--- config.mk ---
export PLATFORM = ihp-sg13g2
export DESIGN_NAME = lmsm_sequencer
export DESIGN_NICKNAME = d
export VERILOG_FILES = /design/src/rtl/risc_pkg.sv /design/src/rtl/lmsm_prienc.sv /design/src/rtl/lmsm_sequencer.sv
export SDC_FILE = /design/constraint.sdc
export NUM_CORES = 1
export LEC_CHECK = 0
export BUFFER_PORTS_ARGS = -buffer_cell sg13g2_buf_4
export CORE_MARGIN = 17
export CORE_UTILIZATION = 35
export DETAILED_ROUTE_END_ITERATION = 6
export PLACE_DENSITY = 0.58
export SYNTH_ARGS = -nofsm -noshare
export SYNTH_HDL_FRONTEND = slang
export SYNTH_HIERARCHICAL = 1
export SYNTH_SLANG_ARGS = --single-unit
--- constraint.sdc ---
create_clock -name clk -period 1.62 [get_ports clk]
set_input_delay 0.081 -clock clk [delete_from_list [all_inputs] [get_ports clk]]
set_output_delay 0.081 -clock clk [all_outputs]
set_load 0.02 [all_outputs]
--- src/rtl/risc_pkg.sv ---
// Shared decode-side constants and the LM/SM sequencer state encoding.
package risc_pkg;
  localparam logic [3:0]  LM_OP     = 4'b0110;
  localparam logic [3:0]  SM_OP     = 4'b0111;
  localparam logic [15:0] BUBBLE_IW = 16'hfffe;

  typedef enum logic {IDLE, SEQ} seq_state_e;
endpackage

--- src/rtl/lmsm_prienc.sv ---
// Lowest-set-bit encoder for an 8-bit register list, with any/single flags.
module lmsm_prienc (
  input  logic [7:0] mask_i,
  output logic [2:0] idx_o,
  output logic       any_o,
  output logic       single_o
);
  always_comb begin
    idx_o = 3'd0;
    for (int i = 7; i >= 0; i--)
      if (mask_i[i]) idx_o = i[2:0];
  end

  assign any_o    = |mask_i;
  assign single_o = any_o && ((mask_i & (mask_i - 8'd1)) == 8'd0);
endmodule

--- src/rtl/lmsm_sequencer.sv ---
// Expands LM/SM into one micro-op per list bit, holding IF/ID while expanding;
// everything else passes straight through combinationally.
module lmsm_sequencer #(
  parameter logic [3:0]  LM_OP     = risc_pkg::LM_OP,
  parameter logic [3:0]  SM_OP     = risc_pkg::SM_OP,
  parameter logic [15:0] BUBBLE_IW = risc_pkg::BUBBLE_IW
) (
  input  logic        clk,
  input  logic        resetn,
  input  logic [15:0] in_IW,
  input  logic [15:0] in_pc,
  input  logic        in_valid,
  input  logic        stall_in,
  input  logic        flush,
  output logic        stall_IF,
  output logic        uop_valid,
  output logic [15:0] uop_IW,
  output logic [15:0] uop_pc,
  output logic [2:0]  uop_reg,
  output logic [2:0]  uop_offset,
  output logic        uop_first,
  output logic        uop_last
);
  risc_pkg::seq_state_e state_q;
  logic [7:0]  mask_q;
  logic [2:0]  cnt_q;
  logic [15:0] iw_q, pc_q;

  logic [2:0] in_idx, m_idx;
  logic       in_any, in_single, m_any, m_single;
  logic       lmsm_in;
  logic       unused_bits;

  assign unused_bits = ^{in_IW[11:8], m_any};
  assign lmsm_in = in_valid && ((in_IW[15:12] == LM_OP) || (in_IW[15:12] == SM_OP));

  lmsm_prienc u_enc_in (
    .mask_i(in_IW[7:0]), .idx_o(in_idx), .any_o(in_any), .single_o(in_single)
  );
  lmsm_prienc u_enc_mask (
    .mask_i(mask_q), .idx_o(m_idx), .any_o(m_any), .single_o(m_single)
  );

  always_ff @(negedge clk) begin
    if (!resetn) begin
      state_q <= risc_pkg::IDLE;
      mask_q  <= 8'd0;
      cnt_q   <= 3'd0;
      iw_q    <= BUBBLE_IW;
      pc_q    <= 16'd0;
    end else if (flush) begin
      state_q <= risc_pkg::IDLE;
      mask_q  <= 8'd0;
      cnt_q   <= 3'd0;
    end else if (!stall_in) begin
      case (state_q)
        risc_pkg::IDLE:
          if (lmsm_in && in_any && !in_single) begin
            iw_q    <= in_IW;
            pc_q    <= in_pc;
            mask_q  <= in_IW[7:0] & ~(8'd1 << in_idx);
            cnt_q   <= 3'd1;
            state_q <= risc_pkg::SEQ;
          end
        risc_pkg::SEQ:
          if (m_single) begin
            mask_q  <= 8'd0;
            cnt_q   <= 3'd0;
            state_q <= risc_pkg::IDLE;
          end else begin
            mask_q <= mask_q & ~(8'd1 << m_idx);
            cnt_q  <= cnt_q + 3'd1;
          end
        default: state_q <= risc_pkg::IDLE;
      endcase
    end
  end

  // Fetch is released on the final micro-op so IF/ID advances exactly as it is consumed.
  always_comb begin
    stall_IF   = 1'b0;
    uop_valid  = 1'b0;
    uop_IW     = BUBBLE_IW;
    uop_pc     = 16'd0;
    uop_reg    = 3'd0;
    uop_offset = 3'd0;
    uop_first  = 1'b0;
    uop_last   = 1'b0;
    if (!resetn) begin
      stall_IF = 1'b0;
    end else if (flush) begin
      stall_IF = stall_in;
    end else if (state_q == risc_pkg::SEQ) begin
      uop_valid  = 1'b1;
      uop_IW     = iw_q;
      uop_pc     = pc_q;
      uop_reg    = m_idx;
      uop_offset = cnt_q;
      uop_last   = m_single;
      stall_IF   = stall_in || !m_single;
    end else if (!lmsm_in) begin
      uop_valid = in_valid;
      uop_IW    = in_IW;
      uop_pc    = in_pc;
      stall_IF  = stall_in;
    end else if (in_any) begin
      uop_valid = 1'b1;
      uop_IW    = in_IW;
      uop_pc    = in_pc;
      uop_reg   = in_idx;
      uop_first = 1'b1;
      uop_last  = in_single;
      stall_IF  = stall_in || !in_single;
    end else begin
      stall_IF = stall_in;
    end
  end
endmodule

==> impl_metrics.toml, run 1 <==
[status]
status = "finished with violations"
violations = "setup timing"

[floorplanning]
nWellTaps = 0
core_um2 = 15900
num_rows = 33
die_area_um2 = 26400
die_w_um = 162
die_h_um = 162
start_util = 0.362
boundaryPins = 79

[yosys]
avgSynthCellArea_um2 = 14.2
syn_area_um2 = 5770
ys_warn_count = 5
netlist_instances = 406

[sta]
rsz0062_at_grt = "yes"
worst_pin_slew_ns = 0.198
max_slew_margin = 0.921
final-setup-viol-count = 86
slew_viol_final = 0
drv_fanout = 0
clock_skew_ns = 0.00828
setup_tns_ns = -28.48
setup_slack_ns = -0.685
hold_viol = 0

[drt]
wl_per_cell_um = 20.7
wl_mm = 14.2
vias = 3424
drt_iter0_drc = 199
postRouteAntennaNets = 0
via_per_inst = 4.98
drcViolationCount = 0
dr.pass1.iters = 4

[final_layout]
drive_gt1_frac = 0.275
syn_to_final_growth_pct = 64.7
antennaDiodeCount = 0
fin_nets = 723
post-route-util = 0.597

[grt]
gr-usage-metal2 = 0.201
globalRoutemetal4Util = 0
busiest_layer = "Metal2"
antenna_found_initial = 0
grt_usage = 0.0753
grt_pass1_wl_mm = 23.1
gr-usage-metal3 = 0.110
grt_max_degree = 9
grt_pass1_vias = 3671
grt_remaining_overflow = 0

[clocking]
root_buffer = "buf_4"
postCtsHoldBufs = 0
cts_buffers = 9
cts_sinks = 44
h-tree-depth = 3
clockBufferDepth = 2
clock_latency_ns = 0.23
clk_pin_slew_ns = 0.02
cts_tree = "done"

[critical_path]
arrival_ns = 2.22
endpoint_kind = "output pin"
crit_type = "reg2out"
r2r_slack_ns = -0.16
cp-start-kind = "register"
crit_path_end = "stall_IF"
r2r_start = "mask_q[0]"
startpoint = "mask_q[0]"
crit_fanout = 3
regToRegEndpoint = "mask_q[6]"
worstRegToRegCells = 13
worst-endpoint-required_ns = 1.54

[power_and_ir_drop]
total_power_w = 0.00250
power_per_cell_area_nw_per_um2 = 263
p_leak_nw = 477
ir_drop_uv = 6960

[placed_design]
place_ws_ns = -0.610
gp_congestion = 0.539
hpwl_mm = 11.1
port_buffers = 78

[job]
cap_violations = 0

[worst_hold_path]
hp-class = "reg2reg"
cells in the final DEF (no fill, tap or decap), types with 30 or more instances in the layout:
| cell type | n |
|---|---|
| and2_1 | 53 |
| inv_1 | 70 |
| o21ai_1 | 37 |
| buf_4 | 61 |
| buf_1 | 83 |
| dfrbpq_1 | 40 |
| nand2b_1 | 37 |
| buf_8 | 42 |
| mux2_1 | 30 |
| tiehi | 44 |
how the worst min path moves through the flow:
stage	cells after the start	slack [ns]	from	end
2_1_floorplan	2	0.28	iw_q[15]	iw_q[15]
3_3_place_gp	1	0.30	iw_q[14]	iw_q[14]
3_5_place_dp	1	0.30	iw_q[14]	iw_q[14]
4_1_cts	1	0.31	iw_q[13]	iw_q[13]
5_1_grt	1	0.33	iw_q[13]	iw_q[13]
6_report	2	0.32	iw_q[15]	iw_q[15]
power breakdown:
part	switching, W	internal (W)
combinational	0.000168	0.000206
sequential	0.00000255	0.00143
clock	0.000397	0.000297
routing by layer:
metal,wire length (um),part of all wire
Metal5,0,0
Metal4,340,0.024
Metal3,5550,0.39
Metal2,8320,0.59
area by class of cell:
type	count	area, um^2
fillers	916	6420
multi-input cells	311	3380
repair buffers	207	3090
flip-flops and latches	44	2160
tie cells	44	319
clock inverters	48	261
inverters	25	156
clock buffers	9	131
stage by stage:
| step | instance area [um^2] | hold slack (ns) | instances |
|---|---|---|---|
| global placement | 8020 | 0.300 | 612 |
| finish | 9500 | 0.316 | 688 |
| global route | 9500 | 0.329 | 688 |
| floorplan | 6150 | 0.277 | 449 |
| detailed placement | 8040 | 0.300 | 614 |
| CTS | 9410 | 0.310 | 689 |
sequential cells by signal (all words and copies together), names as in the netlist:
| name | cells |
|---|---|
| iw_q | 16 |
| cnt_q | 3 |
| mask_q | 8 |
| pc_q | 16 |
| state_q | 1 |
worst max-delay path, stage by stage, from the launching register on:
cell and delay (ns):
dfrbpq_2 0.19, nor4_2 0.21, a21o_1 0.16, nand4_1 0.12, a21oi_2 0.12, nand2b_2 0.12
o21ai_1 0.06, nand2_1 0.05, o21ai_1 0.07, buf_4 0.10
timing repair:
item | in CTS | in global routing
setup buffers | 30 | 9
cloned | 0 | 0
setup endpoints to repair | 86 | 86
gates resized for setup | 101 | 26
pin swaps | 53 | 34
Note: power is estimated with default switching activity, not from simulation.
==> run 2, diff against run 1 <==
SKIP_LAST_GASP = 1   (was not set)
==> impl_metrics.toml, run 2 (synthesis results as in run 1) <==
[worst_hold_path]
hp-class = "reg2reg"
min_from = "iw_q[13]"
worstHoldEndpoint = "iw_q[13]"
min_path_cells = 1

[final_layout]
fin_cells = 691
regArea_um2 = 2160
final_common_cell = "buf_1"
multi_input_area_um2 = 3370
mostFrequentLayoutCells = "buf_1 (82), inv_1 (70), buf_4 (63), and2_1 (53), tiehi (44)"
antennaDiodeCount = 0
fillCellCount = 905
largest_registers = "iw_q (16), pc_q (16), mask_q (8)"
drive_gt1_frac = 0.276
fin_nets = 726
syn_to_final_growth_pct = 65.9

[job]
cap_violations = 0

[power_and_ir_drop]
ir_drop_uv = 6970
total_power_w = 0.00250
p_leak_nw = 475
power_per_cell_area_nw_per_um2 = 261

[sta]
setup_slack_ns = -0.662
hold_viol = 0
slew_viol_final = 0
clock_skew_ns = 0.00806
worst_pin_slew_ns = 0.201
max_slew_margin = 0.920
final-setup-viol-count = 86
drv_fanout = 0
rsz0062_at_grt = "yes"

[grt]
grt_usage = 0.0756
grt_pass1_wl_mm = 23.2
antenna_found_initial = 0
grt_remaining_overflow = 0
grt_max_degree = 9
grt_pass1_vias = 3679

[critical_path]
arrival_ns = 2.20
worst-endpoint-required_ns = 1.54
r2r_start = "mask_q[0]"
endpoint_kind = "output pin"
crit_fanout = 3
cp-start-kind = "register"
r2r_slack_ns = -0.15
worstRegToRegCells = 13
regToRegEndpoint = "mask_q[6]"
crit_type = "reg2out"

[status]
violations = "setup timing"
status = "finished with violations"

[clocking]
h-tree-depth = 3
clock_latency_ns = 0.23
root_buffer = "buf_4"
clockBufferDepth = 2
cts_tree = "done"
clk_pin_slew_ns = 0.03
cts_sinks = 44
postCtsHoldBufs = 0
cts_buffers = 9

[drt]
via_per_inst = 4.96
postRouteAntennaNets = 0
dr.pass1.iters = 4
drcViolationCount = 0
vias = 3424
drt_iter0_drc = 246
wl_mm = 14.3
wl_per_cell_um = 20.7

[placed_design]
port_buffers = 78
hpwl_mm = 11.1
gp_congestion = 0.539
post-place-cells = 614

[floorplanning]
start_util = 0.362
nWellTaps = 0
die_w_um = 162
core_um2 = 15900
num_rows = 33
die_area_um2 = 26400
boundaryPins = 79
die_h_um = 162
-- run 2: timing repair --
action	in CTS	in global routing
gates resized for setup	98	32
cloned	0	0
setup buffers	30	13
pin swaps	53	39
hold endpoints to repair	0	0
endpoints found under the setup margin	86	86
-- run 2: where the power goes --
group / internal (W) / total (W) / switching (W)
clock: 0.000297 / 0.000697 / 0.000400
sequential: 0.00143 / 0.00143 / 0.00000257
combinational: 0.000206 / 0.000374 / 0.000167
-- run 2: final cells by class --
class | instances | area share
multi-input cells | 311 | 0.353
tie cells | 44 | 0.0334
clock buffers | 9 | 0.0136
clock inverters | 48 | 0.0273
repair buffers | 210 | 0.331
inverters | 25 | 0.0163
flip-flops and latches | 44 | 0.226
-- run 2: worst max path at each step --
stage,to,startpoint,slack (ns)
after floorplan,iw_q[12],in_IW[2],-0.50
after global placement,pc_q[9],in_IW[2],-0.56
after detailed placement,pc_q[7],in_IW[2],-0.61
after CTS,stall_IF,mask_q[0],-0.68
after global routing,stall_IF,mask_q[0],-0.81
final,stall_IF,mask_q[0],-0.66
-- run 2: metal layers --
layer	global-route usage	up-vias	wire, um
Metal1	-	1931	-
Metal2	0.202	1461	8550
Metal3	0.111	32	5590
Metal4	0	0	144
Metal5	0	-	0
-- run 2: critical path, stage by stage, from the launching register on --
cell,delay (ns)
dfrbpq_2,0.19
nor4_2,0.22
a21o_1,0.16
nand4_1,0.12
a21oi_2,0.11
nand2b_2,0.11
o21ai_1,0.06
nand2_1,0.05
o21ai_1,0.07
buf_4,0.10
-- run 2: per-stage QoR --
stage	utilization	setup TNS [ns]	instance area, um^2	hold slack (ns)	setup WS (ns)
after global placement	0.504	-29.93	8020	0.300	-0.561
final	0.601	-29.97	9570	0.314	-0.662
after detailed placement	0.505	-32.34	8040	0.300	-0.610
after floorplan	-	-23.63	6150	0.277	-0.497
after CTS	0.590	-30.76	9400	0.310	-0.681
after global routing	0.601	-36.09	9570	0.329	-0.806
==> run 3, diff against run 2 <==
TNS_END_PERCENT = 10   (was not set)
==> impl_metrics.toml, run 3 (synthesis results as in run 1) <==
[clocking]
h-tree-depth = 3
cts_buffers = 9
root_buffer = "buf_4"
clockBufferDepth = 2
clock_latency_ns = 0.23
postCtsHoldBufs = 0
clk_pin_slew_ns = 0.03
cts_tree = "done"
cts_sinks = 44

[drt]
wl_per_cell_um = 20.1
drt_iter0_drc = 217
via_per_inst = 4.96
drt-metal2-wl_mm = 8.53
wl_mm = 14.1
highest_layer = "Metal4"
postRouteAntennaNets = 0
drcViolationCount = 0
dr.pass1.iters = 4
routed-wl-metal3_mm = 5.20
wl_metal4_um = 363
vias = 3470

[final_layout]
post-route-util = 0.548
largest_registers = "iw_q (16), pc_q (16), mask_q (8)"
final_cell_area_um2 = 8730
antennaDiodeCount = 0
mostFrequentLayoutCells = "buf_1 (107), buf_4 (83), inv_1 (73), and2_1 (55), tiehi (44)"
drive_gt1_frac = 0.197
fin_nets = 735
fillCellCount = 988
final_common_cell = "buf_1"
syn_to_final_growth_pct = 51.3

[floorplanning]
num_rows = 33
die_area_um2 = 26400
start_util = 0.362
nWellTaps = 0
boundaryPins = 79
core_um2 = 15900
die_h_um = 162
die_w_um = 162

[grt]
grt_remaining_overflow = 0
grt_usage = 0.0739
antenna_found_initial = 0
grt_max_degree = 9
grt_pass1_wl_mm = 22.3
grt_pass1_vias = 3501

[sta]
hold_viol = 0
worst_pin_slew_ns = 0.218
clock_skew_ns = 0.00905
rsz0062_at_grt = "yes"
final-setup-viol-count = 86
drv_fanout = 0
setup_tns_ns = -31.41
slew_viol_final = 0
setup_slack_ns = -0.798
max_slew_margin = 0.913

[critical_path]
worstRegToRegCells = 26
cp-start-kind = "register"
crit_cells = 11
worstPathCellList = "nor4_2, buf_1, buf_1, xnor2_1, a21oi_2, buf_1, nand2b_2, o21ai_1, nand2_1, o21ai_1, buf_4"
crit_family = "buffers and inverters"
crit_fanout = 2
critPathBufInv = 4
cpMostUsedCell = "buf_1"
worst-endpoint-required_ns = 1.54
arrival_ns = 2.34
endpoint_kind = "output pin"
crit_type = "reg2out"
slowest_stage = "dfrbpq_1"
critPathMaxStageDelay_ns = 0.18

[worst_hold_path]
min_path_cells = 2
hp-class = "reg2reg"

[placed_design]
placed_cell_area_um2 = 8010
hpwl_mm = 11.1
place_ws_ns = -0.627
gp_congestion = 0.506
port_buffers = 78

[status]
status = "finished with violations"
violations = "setup timing"

[power_and_ir_drop]
power_per_cell_area_nw_per_um2 = 283
ir_drop_uv = 8120
total_power_w = 0.00247
p_leak_nw = 493

[job]
cap_violations = 0
[run 3: cell count changes in the layout (fill, tap and decap cells not counted), moves of 6 or more]
cell,before,now
nor2_2,10,4
buf_4,63,83
buf_16,14,0
buf_1,82,107
nor3_2,8,1
nor3_1,1,8
nor2_1,11,17
nand2_1,20,30
buf_8,42,21
nand2_2,11,1
[run 3: worst min-delay path: stages, from the launching register on]
cell and delay (ns):
dfrbpq_1 0.17, inv_1 0.03, o21ai_1 0.05
[run 3: layout make-up]
| cell class | instances | area, um^2 | share of cell area |
|---|---|---|---|
| repair buffers | 219 | 2500 | 0.286 |
| inverters | 25 | 136 | 0.0156 |
| multi-input cells | 311 | 3230 | 0.369 |
| flip-flops and latches | 44 | 2160 | 0.247 |
| clock inverters | 48 | 261 | 0.0299 |
| tie cells | 44 | 319 | 0.0366 |
| clock buffers | 9 | 131 | 0.0150 |
[run 3: per-layer routing]
metal,GRT usage,up-vias
Metal5,0,-
Metal4,0.00104,0
Metal3,0.102,63
Metal2,0.204,1464
Metal1,-,1943
[run 3: path summary, 6_finish.rpt]
check,slack [ns],endpoint,start
worst min-delay path,0.30,iw_q[15],iw_q[15]
worst max-delay path,-0.80,stall_IF,mask_q[0]
worst min register to register,0.30,iw_q[15],iw_q[15]
worst max register to register,-0.64,state_q,mask_q[1]
[run 3: timing repair]
action                     CTS  global route
setup endpoints to repair   86            86
setup buffers               20             8
gates resized for setup      6            13
pin swaps                    5            14
[run 3: power breakdown]
| part | switching (W) | total [W] | internal, W |
|---|---|---|---|
| Clock | 0.000405 | 0.000702 | 0.000297 |
| Sequential | 0.00000235 | 0.00143 | 0.00143 |
| Combinational | 0.000162 | 0.000335 | 0.000172 |
[run 3: metrics by stage]
step / hold slack [ns] / cells
3_5_place_dp: 0.291 / 617
2_1_floorplan: 0.277 / 449
3_3_place_gp: 0.289 / 616
5_1_grt: 0.320 / 700
4_1_cts: 0.299 / 693
6_report: 0.299 / 700
